$ cat config.mk
export PLATFORM = asap7
export DESIGN_NAME = bitstream_sweep
export DESIGN_NICKNAME = d
export VERILOG_FILES = /design/src/rtl/bitstream_sweep.sv
export SDC_FILE = /design/constraint.sdc
export NUM_CORES = 1
export LEC_CHECK = 0
export BUFFER_PORTS_ARGS = -buffer_cell BUFx2_ASAP7_75t_R
export CORE_MARGIN = 1
export CORE_UTILIZATION = 58
export CORNER = BC
export DETAILED_ROUTE_END_ITERATION = 8
export GPL_ROUTABILITY_DRIVEN = 0
export PLACE_DENSITY = 0.9
export REMOVE_ABC_BUFFERS = 1
export SLEW_MARGIN = 30
export SYNTH_ARGS = -nofsm -noshare
export SYNTH_HDL_FRONTEND = slang
export SYNTH_SLANG_ARGS = --single-unit
export TNS_END_PERCENT = 20
$ cat constraint.sdc
# times in ps, capacitances in fF
create_clock -name clk -period 258 [get_ports clk]
set_input_delay 51.6 -clock clk [delete_from_list [all_inputs] [get_ports clk]]
set_output_delay 51.6 -clock clk [all_outputs]
set_load 2 [all_outputs]
$ cat src/rtl/bitstream_sweep.sv
// Sweep-and-measure engine: steps x over [x_first..x_last] (wrapping) and counts
// ones on each y channel over a 2^LEN_LOG2-cycle window per point.
module bitstream_sweep #(
  parameter int unsigned X_WIDTH         = 8,
  parameter int unsigned LEN_LOG2        = 16,
  parameter int unsigned CHANNELS        = 1,
  parameter int unsigned SETTLE          = 0,
  parameter int unsigned RESET_PER_POINT = 0
) (
  input  logic                               clk,
  input  logic                               rst,
  input  logic                               start,
  input  logic [X_WIDTH-1:0]                 x_first,
  input  logic [X_WIDTH-1:0]                 x_last,
  output logic [X_WIDTH-1:0]                 x,
  output logic                               stream_rst,
  input  logic [CHANNELS-1:0]                y,
  output logic                               res_valid,
  input  logic                               res_ready,
  output logic [X_WIDTH-1:0]                 res_x,
  output logic [CHANNELS*(LEN_LOG2+1)-1:0]   res_count,
  output logic                               busy,
  output logic                               done
);

  localparam int unsigned CW = LEN_LOG2 + 1;
  localparam int unsigned TW = ((LEN_LOG2 > 8) ? LEN_LOG2 : 8) + 1;
  localparam logic [TW-1:0] COUNT_LAST  = TW'((64'd1 << LEN_LOG2) - 64'd1);
  localparam logic [TW-1:0] SETTLE_LAST = TW'((SETTLE == 0) ? 0 : SETTLE - 1);

  typedef enum logic [2:0] {
    ST_IDLE,
    ST_RESTART,
    ST_SETTLE,
    ST_COUNT,
    ST_REPORT
  } state_t;

  // First state of every point, and the state that follows the restart pulse.
  localparam state_t AFTER_RESTART = (SETTLE != 0) ? ST_SETTLE : ST_COUNT;
  localparam state_t ENTRY         = (RESET_PER_POINT != 0) ? ST_RESTART : AFTER_RESTART;

  state_t                           state, state_nxt;
  logic [X_WIDTH-1:0]               x_last_q, x_last_nxt;
  logic [X_WIDTH-1:0]               x_nxt, res_x_nxt;
  logic [TW-1:0]                    timer, timer_nxt;
  logic [CHANNELS*CW-1:0]           count_nxt;
  logic                             busy_nxt, done_nxt, res_valid_nxt, stream_rst_nxt;

  // State and registered outputs.
  always_ff @(posedge clk) begin
    if (rst) begin
      state      <= ST_IDLE;
      x_last_q   <= '0;
      x          <= '0;
      timer      <= '0;
      res_count  <= '0;
      res_x      <= '0;
      busy       <= 1'b0;
      done       <= 1'b0;
      res_valid  <= 1'b0;
      stream_rst <= 1'b0;
    end else begin
      state      <= state_nxt;
      x_last_q   <= x_last_nxt;
      x          <= x_nxt;
      timer      <= timer_nxt;
      res_count  <= count_nxt;
      res_x      <= res_x_nxt;
      busy       <= busy_nxt;
      done       <= done_nxt;
      res_valid  <= res_valid_nxt;
      stream_rst <= stream_rst_nxt;
    end
  end

  // Next-state and next-output logic.
  always_comb begin
    state_nxt  = state;
    x_last_nxt = x_last_q;
    x_nxt      = x;
    timer_nxt  = timer;
    count_nxt  = res_count;
    res_x_nxt  = res_x;
    busy_nxt   = busy;
    done_nxt   = 1'b0;

    case (state)
      ST_IDLE: begin
        if (start) begin
          x_nxt      = x_first;
          x_last_nxt = x_last;
          busy_nxt   = 1'b1;
          count_nxt  = '0;
          timer_nxt  = '0;
          state_nxt  = ENTRY;
        end
      end
      ST_RESTART: begin
        timer_nxt = '0;
        state_nxt = AFTER_RESTART;
      end
      ST_SETTLE: begin
        if (timer == SETTLE_LAST) begin
          timer_nxt = '0;
          state_nxt = ST_COUNT;
        end else begin
          timer_nxt = timer + TW'(1);
        end
      end
      ST_COUNT: begin
        for (int unsigned c = 0; c < CHANNELS; c++) begin
          count_nxt[c*CW +: CW] = res_count[c*CW +: CW] + CW'(y[c]);
        end
        if (timer == COUNT_LAST) begin
          timer_nxt = '0;
          res_x_nxt = x;
          state_nxt = ST_REPORT;
        end else begin
          timer_nxt = timer + TW'(1);
        end
      end
      ST_REPORT: begin
        if (res_ready) begin
          if (x == x_last_q) begin
            busy_nxt  = 1'b0;
            done_nxt  = 1'b1;
            state_nxt = ST_IDLE;
          end else begin
            x_nxt     = x + X_WIDTH'(1);
            count_nxt = '0;
            timer_nxt = '0;
            state_nxt = ENTRY;
          end
        end
      end
      default: state_nxt = ST_IDLE;
    endcase

    stream_rst_nxt = (state_nxt == ST_RESTART);
    res_valid_nxt  = (state_nxt == ST_REPORT);
  end

endmodule

==> impl_metrics.ini, run 1 <==
[outcome]
status = finished clean

[yosys]
synthSimpleGateAreaFrac = 0.271
synth_comb_area_leader = simple AND/OR/NAND/NOR gates
synth_xor_area_frac = 0.0526
synthAdderAreaFrac = 0
netlist_instances = 430
syn-cell-area_um2 = 55.4
synth_compound_area_frac = 0.256
yosys_warnings = 1
yosysUniqueCellTypes = 42
yosysSeqAreaShare = 0.332
avgSynthCellArea_um2 = 0.129
ys_ff_latch = 63

[sta]
slew_headroom = 0.745
finalSetupViolations = 0
worst_pin_slew_ps = 81.5
skew_ps = 4.39
fmax_ghz = 4.30
rsz0062_at_grt = false
min_period_ps = 233
min_period_over_period = 0.902
hold_slack_ps = 22.5
slew_violations = 0
hold_viol_final = 0

[critical_path]
worstPathRequired_ps = 296
worstSetupPathType = register to register
r2r_cells = 6
r2r_slack_ps = 25
reg2reg_to = timer[8]
cp_max_fo = 17
cp.arrival_ps = 270
cp-end-kind = register
timing.rr.start = state[1]
worstSetupStartpointType = register

[clock_network]
cts_resized = 0
htree_num_levels = 3
root_buffer = BUFx2
clkTransAtPathRegs_ps = 27
clock_latency_ps = 46
cts_made_buffers = 9
cts_max_path_buffers = 2
postCtsHoldBufs = 0
cts_setup_buffers = 0
cts_tree = done
cts_sinks = 63

[floorplan]
core_um2 = 91.9
die_h_um = 11.8
start_util = 0.603
die_w_um = 11.8
ios = 58
design.die.area_um2 = 139
num_rows = 35

[placement]
numPortBuffers = 56
dpl_cell_area_um2 = 60.3
dpl.hpwl_um = 829
place_inst = 544

[power]
power_density_nw_per_um2 = 14500
peakVddDrop_mv = 4.60
p_leak_nw = 40.7

[route]
drtIter0Drc = 157
firstDrtPassIters = 4
drc = 0
routed_wl_mm = 1.14
vias_per_cell = 7.69
wl_per_cell_um = 2.03
ant_nets = 0
vias = 4309

[global_route]
overflow = 0
grt_max_degree = 22
grt_use_total = 0.100
grt_pass1_wl_mm = 1.83
grt_pass1_vias = 3953

[cells_and_area]
final_core_util = 0.676
area_growth_pct = 12.1
num_antenna_cells = 0
final_cell_area_um2 = 62.1
drive_gt1_frac = 0.414
instances_no_fill = 560
fill_cells = 450
nets = 506

[hold_path]
hp-start = x_last[1]
hold_path_end = x_last_q[1]
hold_class = input port to register
holdPathStages = 2

[flow_run]
drv_cap = 0
## logic make-up after synthesis
group | count (synthesis)
AOI/OAI and AO/OA | 117
xor gates and xnor gates | 18
buffers and inverters | 76
DFF | 63
other | 1
and+or+nand+nor | 155
## worst max-delay path by stage
stage / from / depth (start not counted) / to / slack (ps)
after global placement: state[2] / 6 / timer[9] / 31
after detailed placement: state[1] / 6 / timer[8] / 28
after CTS: state[1] / 6 / timer[8] / 29
after floorplan: state[1] / 5 / res_count[14] / -30
final: state[1] / 6 / timer[8] / 25
after global routing: state[2] / 6 / timer[9] / 20
## metal layers
layer | up-vias | track usage | wire length [um]
M2 | 2269 | 0.227 | 400
M4 | 53 | 0.0278 | 141
M3 | 335 | 0.203 | 555
M7 | - | 0 | 0
M6 | 0 | 0 | 0
M5 | 0 | 0.0287 | 39
M1 | 1652 | - | -
## sequential cells by signal (all words and copies together) (netlist names)
signal and cells:
timer 17, res_x 8, state 3, x 8
busy 1, x_last_q 8, res_count 17, done 1
## placed cells by master, fill, tap and decap left out, types with 2 or more instances in the layout
master / instances
BUFx3: 17
XNOR2x1: 2
AO32x1: 3
OR4x1: 17
OR2x2: 9
OR5x1: 7
BUFx2: 66
AO21x1: 17
NAND2x1: 23
OR3x1: 37
OR3x2: 4
OA211x2: 37
XNOR2x2: 8
AND2x2: 10
OR3x4: 3
AOI21x1: 5
AO31x2: 2
AND3x4: 2
DFFHQNx1: 63
AOI211x1: 2
AND3x1: 14
AND4x1: 4
AND3x2: 6
XOR2x2: 8
OAI21x1: 25
OA21x2: 14
OA31x2: 3
AOI221x1: 6
NOR3x1: 2
INVx3: 2
INVx1: 45
NOR2x1: 9
OR4x2: 5
## stage by stage
step | TNS, ps | worst slack (ps) | power (mW)
after floorplan | -506 | -30.1 | 0.574
after global placement | 0 | 31.1 | 0.619
after detailed placement | 0 | 27.9 | 0.622
after CTS | 0 | 28.5 | 0.900
after global routing | 0 | 20.1 | 0.922
final | 0 | 25.3 | 0.903
## worst max-delay path, stage by stage (launching register included)
cell and delay, ps:
DFFHQNx1 61, AND2x2 31, AND2x2 20, BUFx3 22
AO31x2 20, OA31x2 38, AND3x2 29
## cells in the mapped netlist (all sizes together)
cell type | count | area [um2]
XNOR2 | 10 | 1.63
OR5 | 7 | 0.816
AND2 | 10 | 0.875
AO22 | 1 | 0.131
XOR2 | 8 | 1.28
NAND2 | 23 | 2.01
AND3 | 22 | 2.25
AOI221 | 6 | 1.22
OA211 | 37 | 4.32
BUF | 30 | 2.83
NOR2 | 9 | 0.787
DFFHQN | 63 | 18.4
AO221 | 1 | 0.146
OAI21 | 25 | 2.92
AO31 | 2 | 0.467
OA21 | 14 | 1.43
NAND3 | 1 | 0.160
OA31 | 3 | 0.656
NOR3 | 2 | 0.321
OR3 | 44 | 4.04
OR4 | 22 | 2.32
AOI211 | 2 | 0.350
OAI22 | 1 | 0.146
AND4 | 5 | 0.525
AND5 | 1 | 0.117
INV | 46 | 2.03
AO32 | 3 | 0.350
AO21 | 17 | 1.49
AOI21 | 5 | 0.583
OR2 | 9 | 0.787
TIELO | 1 | 0.0437
## power breakdown
group          switching, mW  internal [mW]  leakage [nW]
logic                  0.102         0.0986          29.0
clock network          0.147          0.145          1.39
registers             0.0203          0.389          10.3
## area by class of cell
class / count / area, um2 / area share
well taps: 70 / 2.04 / 0.0329
clock inverters: 3 / 0.248 / 0.00399
flip-flops and latches: 63 / 18.4 / 0.296
repair buffers: 74 / 5.72 / 0.0921
inverters: 46 / 2.03 / 0.0326
tie cells: 1 / 0.0437 / 0.000705
multi-input cells: 290 / 32.1 / 0.517
clock buffers: 13 / 1.52 / 0.0244
(Power assumes the default switching activity.)
==> inputs of run 2 (changes only) <==
--- a/config.mk
+++ b/config.mk
@@ -11,9 +11,7 @@
 export CORNER = BC
 export DETAILED_ROUTE_END_ITERATION = 8
 export GPL_ROUTABILITY_DRIVEN = 0
-export PLACE_DENSITY = 0.9
-export REMOVE_ABC_BUFFERS = 1
-export SLEW_MARGIN = 30
+export PLACE_DENSITY = 0.79
 export SYNTH_ARGS = -nofsm -noshare
 export SYNTH_HDL_FRONTEND = slang
 export SYNTH_SLANG_ARGS = --single-unit
==> run 2 against run 1 <==
  * Count of clock-buffer cells in the layout rose by 1
  * Cell count fell by 1.6%
  * Total power rose by 3.0%
  * Sequential power rose by 1%
  * Wire length fell by 7.2%
  * Combinational power fell by 6%
  * Global-route usage fell by 0.60 points
  * Critical path type unchanged
  * Largest power group unchanged
==> impl_metrics.ini, run 2 (synthesis gave the netlist of run 1 again) <==
[global_route]
grt_max_degree = 25
grt_pass1_wl_mm = 1.70
grt_use_total = 0.0940
overflow = 0
grt_pass1_vias = 3690

[floorplan]
die_h_um = 11.8
num_rows = 35
die_w_um = 11.8
ios = 58
design.die.area_um2 = 139
start_util = 0.603
core_um2 = 91.9

[sta]
slew_violations = 0
fmax_ghz = 4.35
min_period_over_period = 0.891
skew_ps = 4.65
rsz0062_at_grt = false
hold_viol_final = 0
slew_headroom = 0.796
finalSetupViolations = 0
worst_pin_slew_ps = 65.4
fin_ws_ps = 28.2
min_period_ps = 230
setup-tns-final_ps = 0

[clock_network]
htree_num_levels = 3
cts_max_path_buffers = 2
cts_tree = done
cts_resized = 0
root_buffer = BUFx2
clkTransAtPathRegs_ps = 23
clock_latency_ps = 46
postCtsHoldBufs = 0
cts_sinks = 63
cts_setup_buffers = 0
cts_made_buffers = 9

[critical_path]
slowest_delay_ps = 60
cp_max_fo = 22
timing.rr.start = state[1]
cp_cell_sequence = AND2x2 > AND2x2 > AND3x1 > BUFx6f > OA21x2 > OA211x2
worstSetupPathType = register to register
worstSetupStartpointType = register
crit_path_frequent_cell = AND2x2
worstPathRequired_ps = 296
cp.arrival_ps = 268
crit_slowest_cell = DFFHQNx1
startpoint = state[1]
cp-end-kind = register

[placement]
place_ws_ps = 27.2
numPortBuffers = 56
dpl_cell_area_um2 = 59.8
dpl.hpwl_um = 792

[route]
ant_nets = 0
routed_wl_mm = 1.05
wl_per_cell_um = 1.91
drtIter0Drc = 102
drc = 0
firstDrtPassIters = 4
vias_per_cell = 7.48
vias = 4124

[cells_and_area]
final_common_cell = BUFx2
final_cell_area_um2 = 61.8
top_regs = res_count x17, timer x17
area_growth_pct = 11.5
nets = 499
num_antenna_cells = 0
layout_common_cells = 65 x BUFx2, 63 x DFFHQNx1, 45 x INVx1
drive_gt1_frac = 0.403
fill_cells = 494
final_core_util = 0.672

[power]
total_power_uw = 930
p_leak_nw = 40.3
power_density_nw_per_um2 = 15100
peakVddDrop_mv = 5.48

[hold_path]
hold_class = input port to register
hp-start = res_ready

[flow_run]
drv_cap = 0

[outcome]
status = finished clean

[yosys]
synth_fp_nets = 451
==> run 2: cell type report <==
type                       count  area (um2)  share of cell area
inverter                      46        2.03              0.0328
timing repair buffer          67        5.16              0.0836
clock buffer                  14        2.00              0.0323
tap                           70        2.04              0.0331
multi-input combinational    290        32.1               0.520
sequential                    63        18.4               0.297
tie                            1      0.0437            0.000708
==> run 2: power breakdown <==
part | switching [mW] | internal [mW]
clock | 0.134 | 0.193
sequential | 0.0258 | 0.389
combinational | 0.0938 | 0.0947
==> run 2: final timing paths <==
check        cells after the start             to  slack, ps
max                              6   res_count[5]         28
min                              2           done         22
max reg2reg                      6   res_count[5]         28
min reg2reg                      1  res_count[15]         45
==> run 2: metrics by stage <==
stage | cells | hold WS, ps
after detailed placement | 537 | 43.6
after CTS | 551 | 20.7
after floorplan | 430 | 41.6
after global routing | 551 | 20.4
final | 551 | 22.5
after global placement | 537 | 43.3
==> run 2: layer usage <==
layer  wire (um)  share of wire  global-route usage  vias up
M1             -              -                   -     1636
M3           493           0.47               0.181      261
M5            31          0.029              0.0230        0
M7             0              0                   0        -
M6             0              0                   0        0
M2           406           0.39               0.221     2186
M4           122           0.12              0.0354       41
==> run 2: worst max-delay path: cells and delay by family (launching register included) <==
kind	cells	cell delay, ps
DFF	1	60
buffers and inverters	1	22
AOI/OAI and AO/OA	2	47
and+or+nand+nor	3	89
==> inputs of run 3 (changes only) <==
--- a/config.mk
+++ b/config.mk
@@ -5,7 +5,7 @@
 export SDC_FILE = /design/constraint.sdc
 export NUM_CORES = 1
 export LEC_CHECK = 0
-export BUFFER_PORTS_ARGS = -buffer_cell BUFx2_ASAP7_75t_R
+export BUFFER_PORTS_ARGS = -buffer_cell BUFx3_ASAP7_75t_R
 export CORE_MARGIN = 1
 export CORE_UTILIZATION = 58
 export CORNER = BC
==> run 3 against run 2 <==
  * Cell count grew 1.5%
  * Critical path type unchanged
  * Highest routed layer unchanged
  * Fmax rose by 0.94%
  * Cell area up 2.3%
  * Global-route usage increased by 0.36 points
  * Largest cell class unchanged
  * Die area unchanged
  * Count of clock-buffer cells in the layout unchanged
  * First-iteration DRC count fell by 26%
  * Critical endpoint is now timer[13]
  * Flip-flop and latch count did not move
  * Register-to-register slack better by 2 ps
==> impl_metrics.ini, run 3 (synthesis gave the netlist of run 1 again) <==
[power]
internal_power_uw = 703
p_leak_nw = 42.7
clockPowerShare = 0.364
power_density_nw_per_um2 = 15300
peakVddDrop_mv = 5.09
pwr-share-seq = 0.419
netSwitchingFraction = 0.274
p_sw_uw = 265
p_comb_frac = 0.217
total_power_uw = 968

[hold_path]
hold_path_end = done
hold_class = input port to register
hp-start = res_ready
holdPathStages = 2

[route]
drc = 0
m2Wirelength_um = 415
drtIter0Drc = 75
ant_nets = 0
wl_per_cell_um = 1.95
vias_per_cell = 7.67
firstDrtPassIters = 4
wl_m4_um = 127
routed_wl_mm = 1.09
highest_layer = M5
wl_m3_um = 511
vias = 4290

[clock_network]
clkTransAtPathRegs_ps = 26
htree_num_levels = 3
cts_made_buffers = 9
cts_max_path_buffers = 2
cts_setup_buffers = 0
clock_latency_ps = 46
postCtsHoldBufs = 0
cts_sinks = 63
cts_tree = done
cts_resized = 0
root_buffer = BUFx2

[sta]
min_period_ps = 228
rsz0062_at_grt = false
skew_ps = 4.14
min_period_over_period = 0.883
worst_pin_slew_ps = 83.5
slew_headroom = 0.739
fmax_ghz = 4.39
setup-tns-final_ps = 0
hold_viol_final = 0
finalSetupViolations = 0
slew_violations = 0

[global_route]
grt_use_total = 0.0977
grt_max_degree = 36
grt_pass1_wl_mm = 1.77
overflow = 0
grt_pass1_vias = 3835

[cells_and_area]
nets = 505
top_regs = res_count x17, timer x17
num_antenna_cells = 0
layout_common_cells = 73 x BUFx3, 63 x DFFHQNx1, 45 x INVx1
area_growth_pct = 14.1
final_core_util = 0.688
final_cell_area_um2 = 63.2
instances_no_fill = 559
final_common_cell = BUFx3
drive_gt1_frac = 0.413

[flow_run]
drv_cap = 0

[floorplan]
num_rows = 35
design.die.area_um2 = 139
core_um2 = 91.9
start_util = 0.603
die_w_um = 11.8
ios = 58
die_h_um = 11.8

[outcome]
status = finished clean

[critical_path]
cp_max_fo = 17
worstPathRequired_ps = 296
worstSetupPathType = register to register
startpoint = x[2]
worstSetupStartpointType = register
cp_cell_sequence = XNOR2x2 > AND4x2 > AO31x2 > OA31x2 > AND3x2
r2r_slack_ps = 30
crit_slowest_cell = DFFHQNx1
r2r_cells = 5
slowest_delay_ps = 55
timing.rr.start = x[2]
reg2reg_to = timer[13]
cp.arrival_ps = 266
cp-end-kind = register

[placement]
numPortBuffers = 56
place_inst = 543
dpl.hpwl_um = 795
dpl_cell_area_um2 = 61.0

[yosys]
synth_fp_nets = 451
## run 3: cell types whose count changed in the layout (fill, tap and decap cells not counted)
cell    before  now
BUFx2       65   10
BUFx12       1    2
BUFx6f       2    0
INVx3        0    2
BUFx3        9   73
BUFx4f       2    0
## run 3: worst max-delay path, delay by kind of cell (launching register included)
| family | cells | cell delay (ps) |
|---|---|---|
| AOI/OAI and AO/OA | 2 | 74 |
| and+or+nand+nor | 2 | 59 |
| DFF | 1 | 55 |
| xor gates and xnor gates | 1 | 27 |
## run 3: cell type report
cell class | count | area, um2
Tie cell | 1 | 0.0437
Fill cell | 488 | 28.6
Multi-Input combinational cell | 290 | 32.1
Inverter | 46 | 2.03
Clock buffer | 14 | 2.07
Sequential cell | 63 | 18.4
Tap cell | 70 | 2.04
Timing Repair Buffer | 73 | 6.39
Clock inverter | 2 | 0.146
## run 3: metrics by stage
| step | hold slack (ps) | setup slack [ps] |
|---|---|---|
| 2_1_floorplan | 41.6 | 42.4 |
| 3_3_place_gp | 43.4 | 33.6 |
| 3_5_place_dp | 43.3 | 31.7 |
| 4_1_cts | 17.4 | 32.4 |
| 5_1_grt | 16.4 | 23.2 |
| 6_report | 18.4 | 30.3 |
## run 3: power groups by stage
stage	registers, mW	clock network [mW]	logic [mW]
2_1_floorplan	0.419	0	0.174
3_3_place_gp	0.420	0	0.207
3_5_place_dp	0.420	0	0.208
4_1_cts	0.405	0.354	0.209
5_1_grt	0.407	0.364	0.218
6_report	0.406	0.353	0.210
## run 3: metal layers
layer	track usage	vias to the layer above
M7	0	-
M2	0.231	2299
M1	-	1650
M4	0.0295	45
M5	0.0287	0
M6	0	0
M3	0.188	296
## run 3: worst max-delay path by stage
stage	cells past startpoint	endpoint
final	5	timer[13]
after floorplan	6	timer[10]
after global routing	5	timer[13]
after global placement	5	timer[5]
after detailed placement	6	res_count[12]
after CTS	5	timer[6]
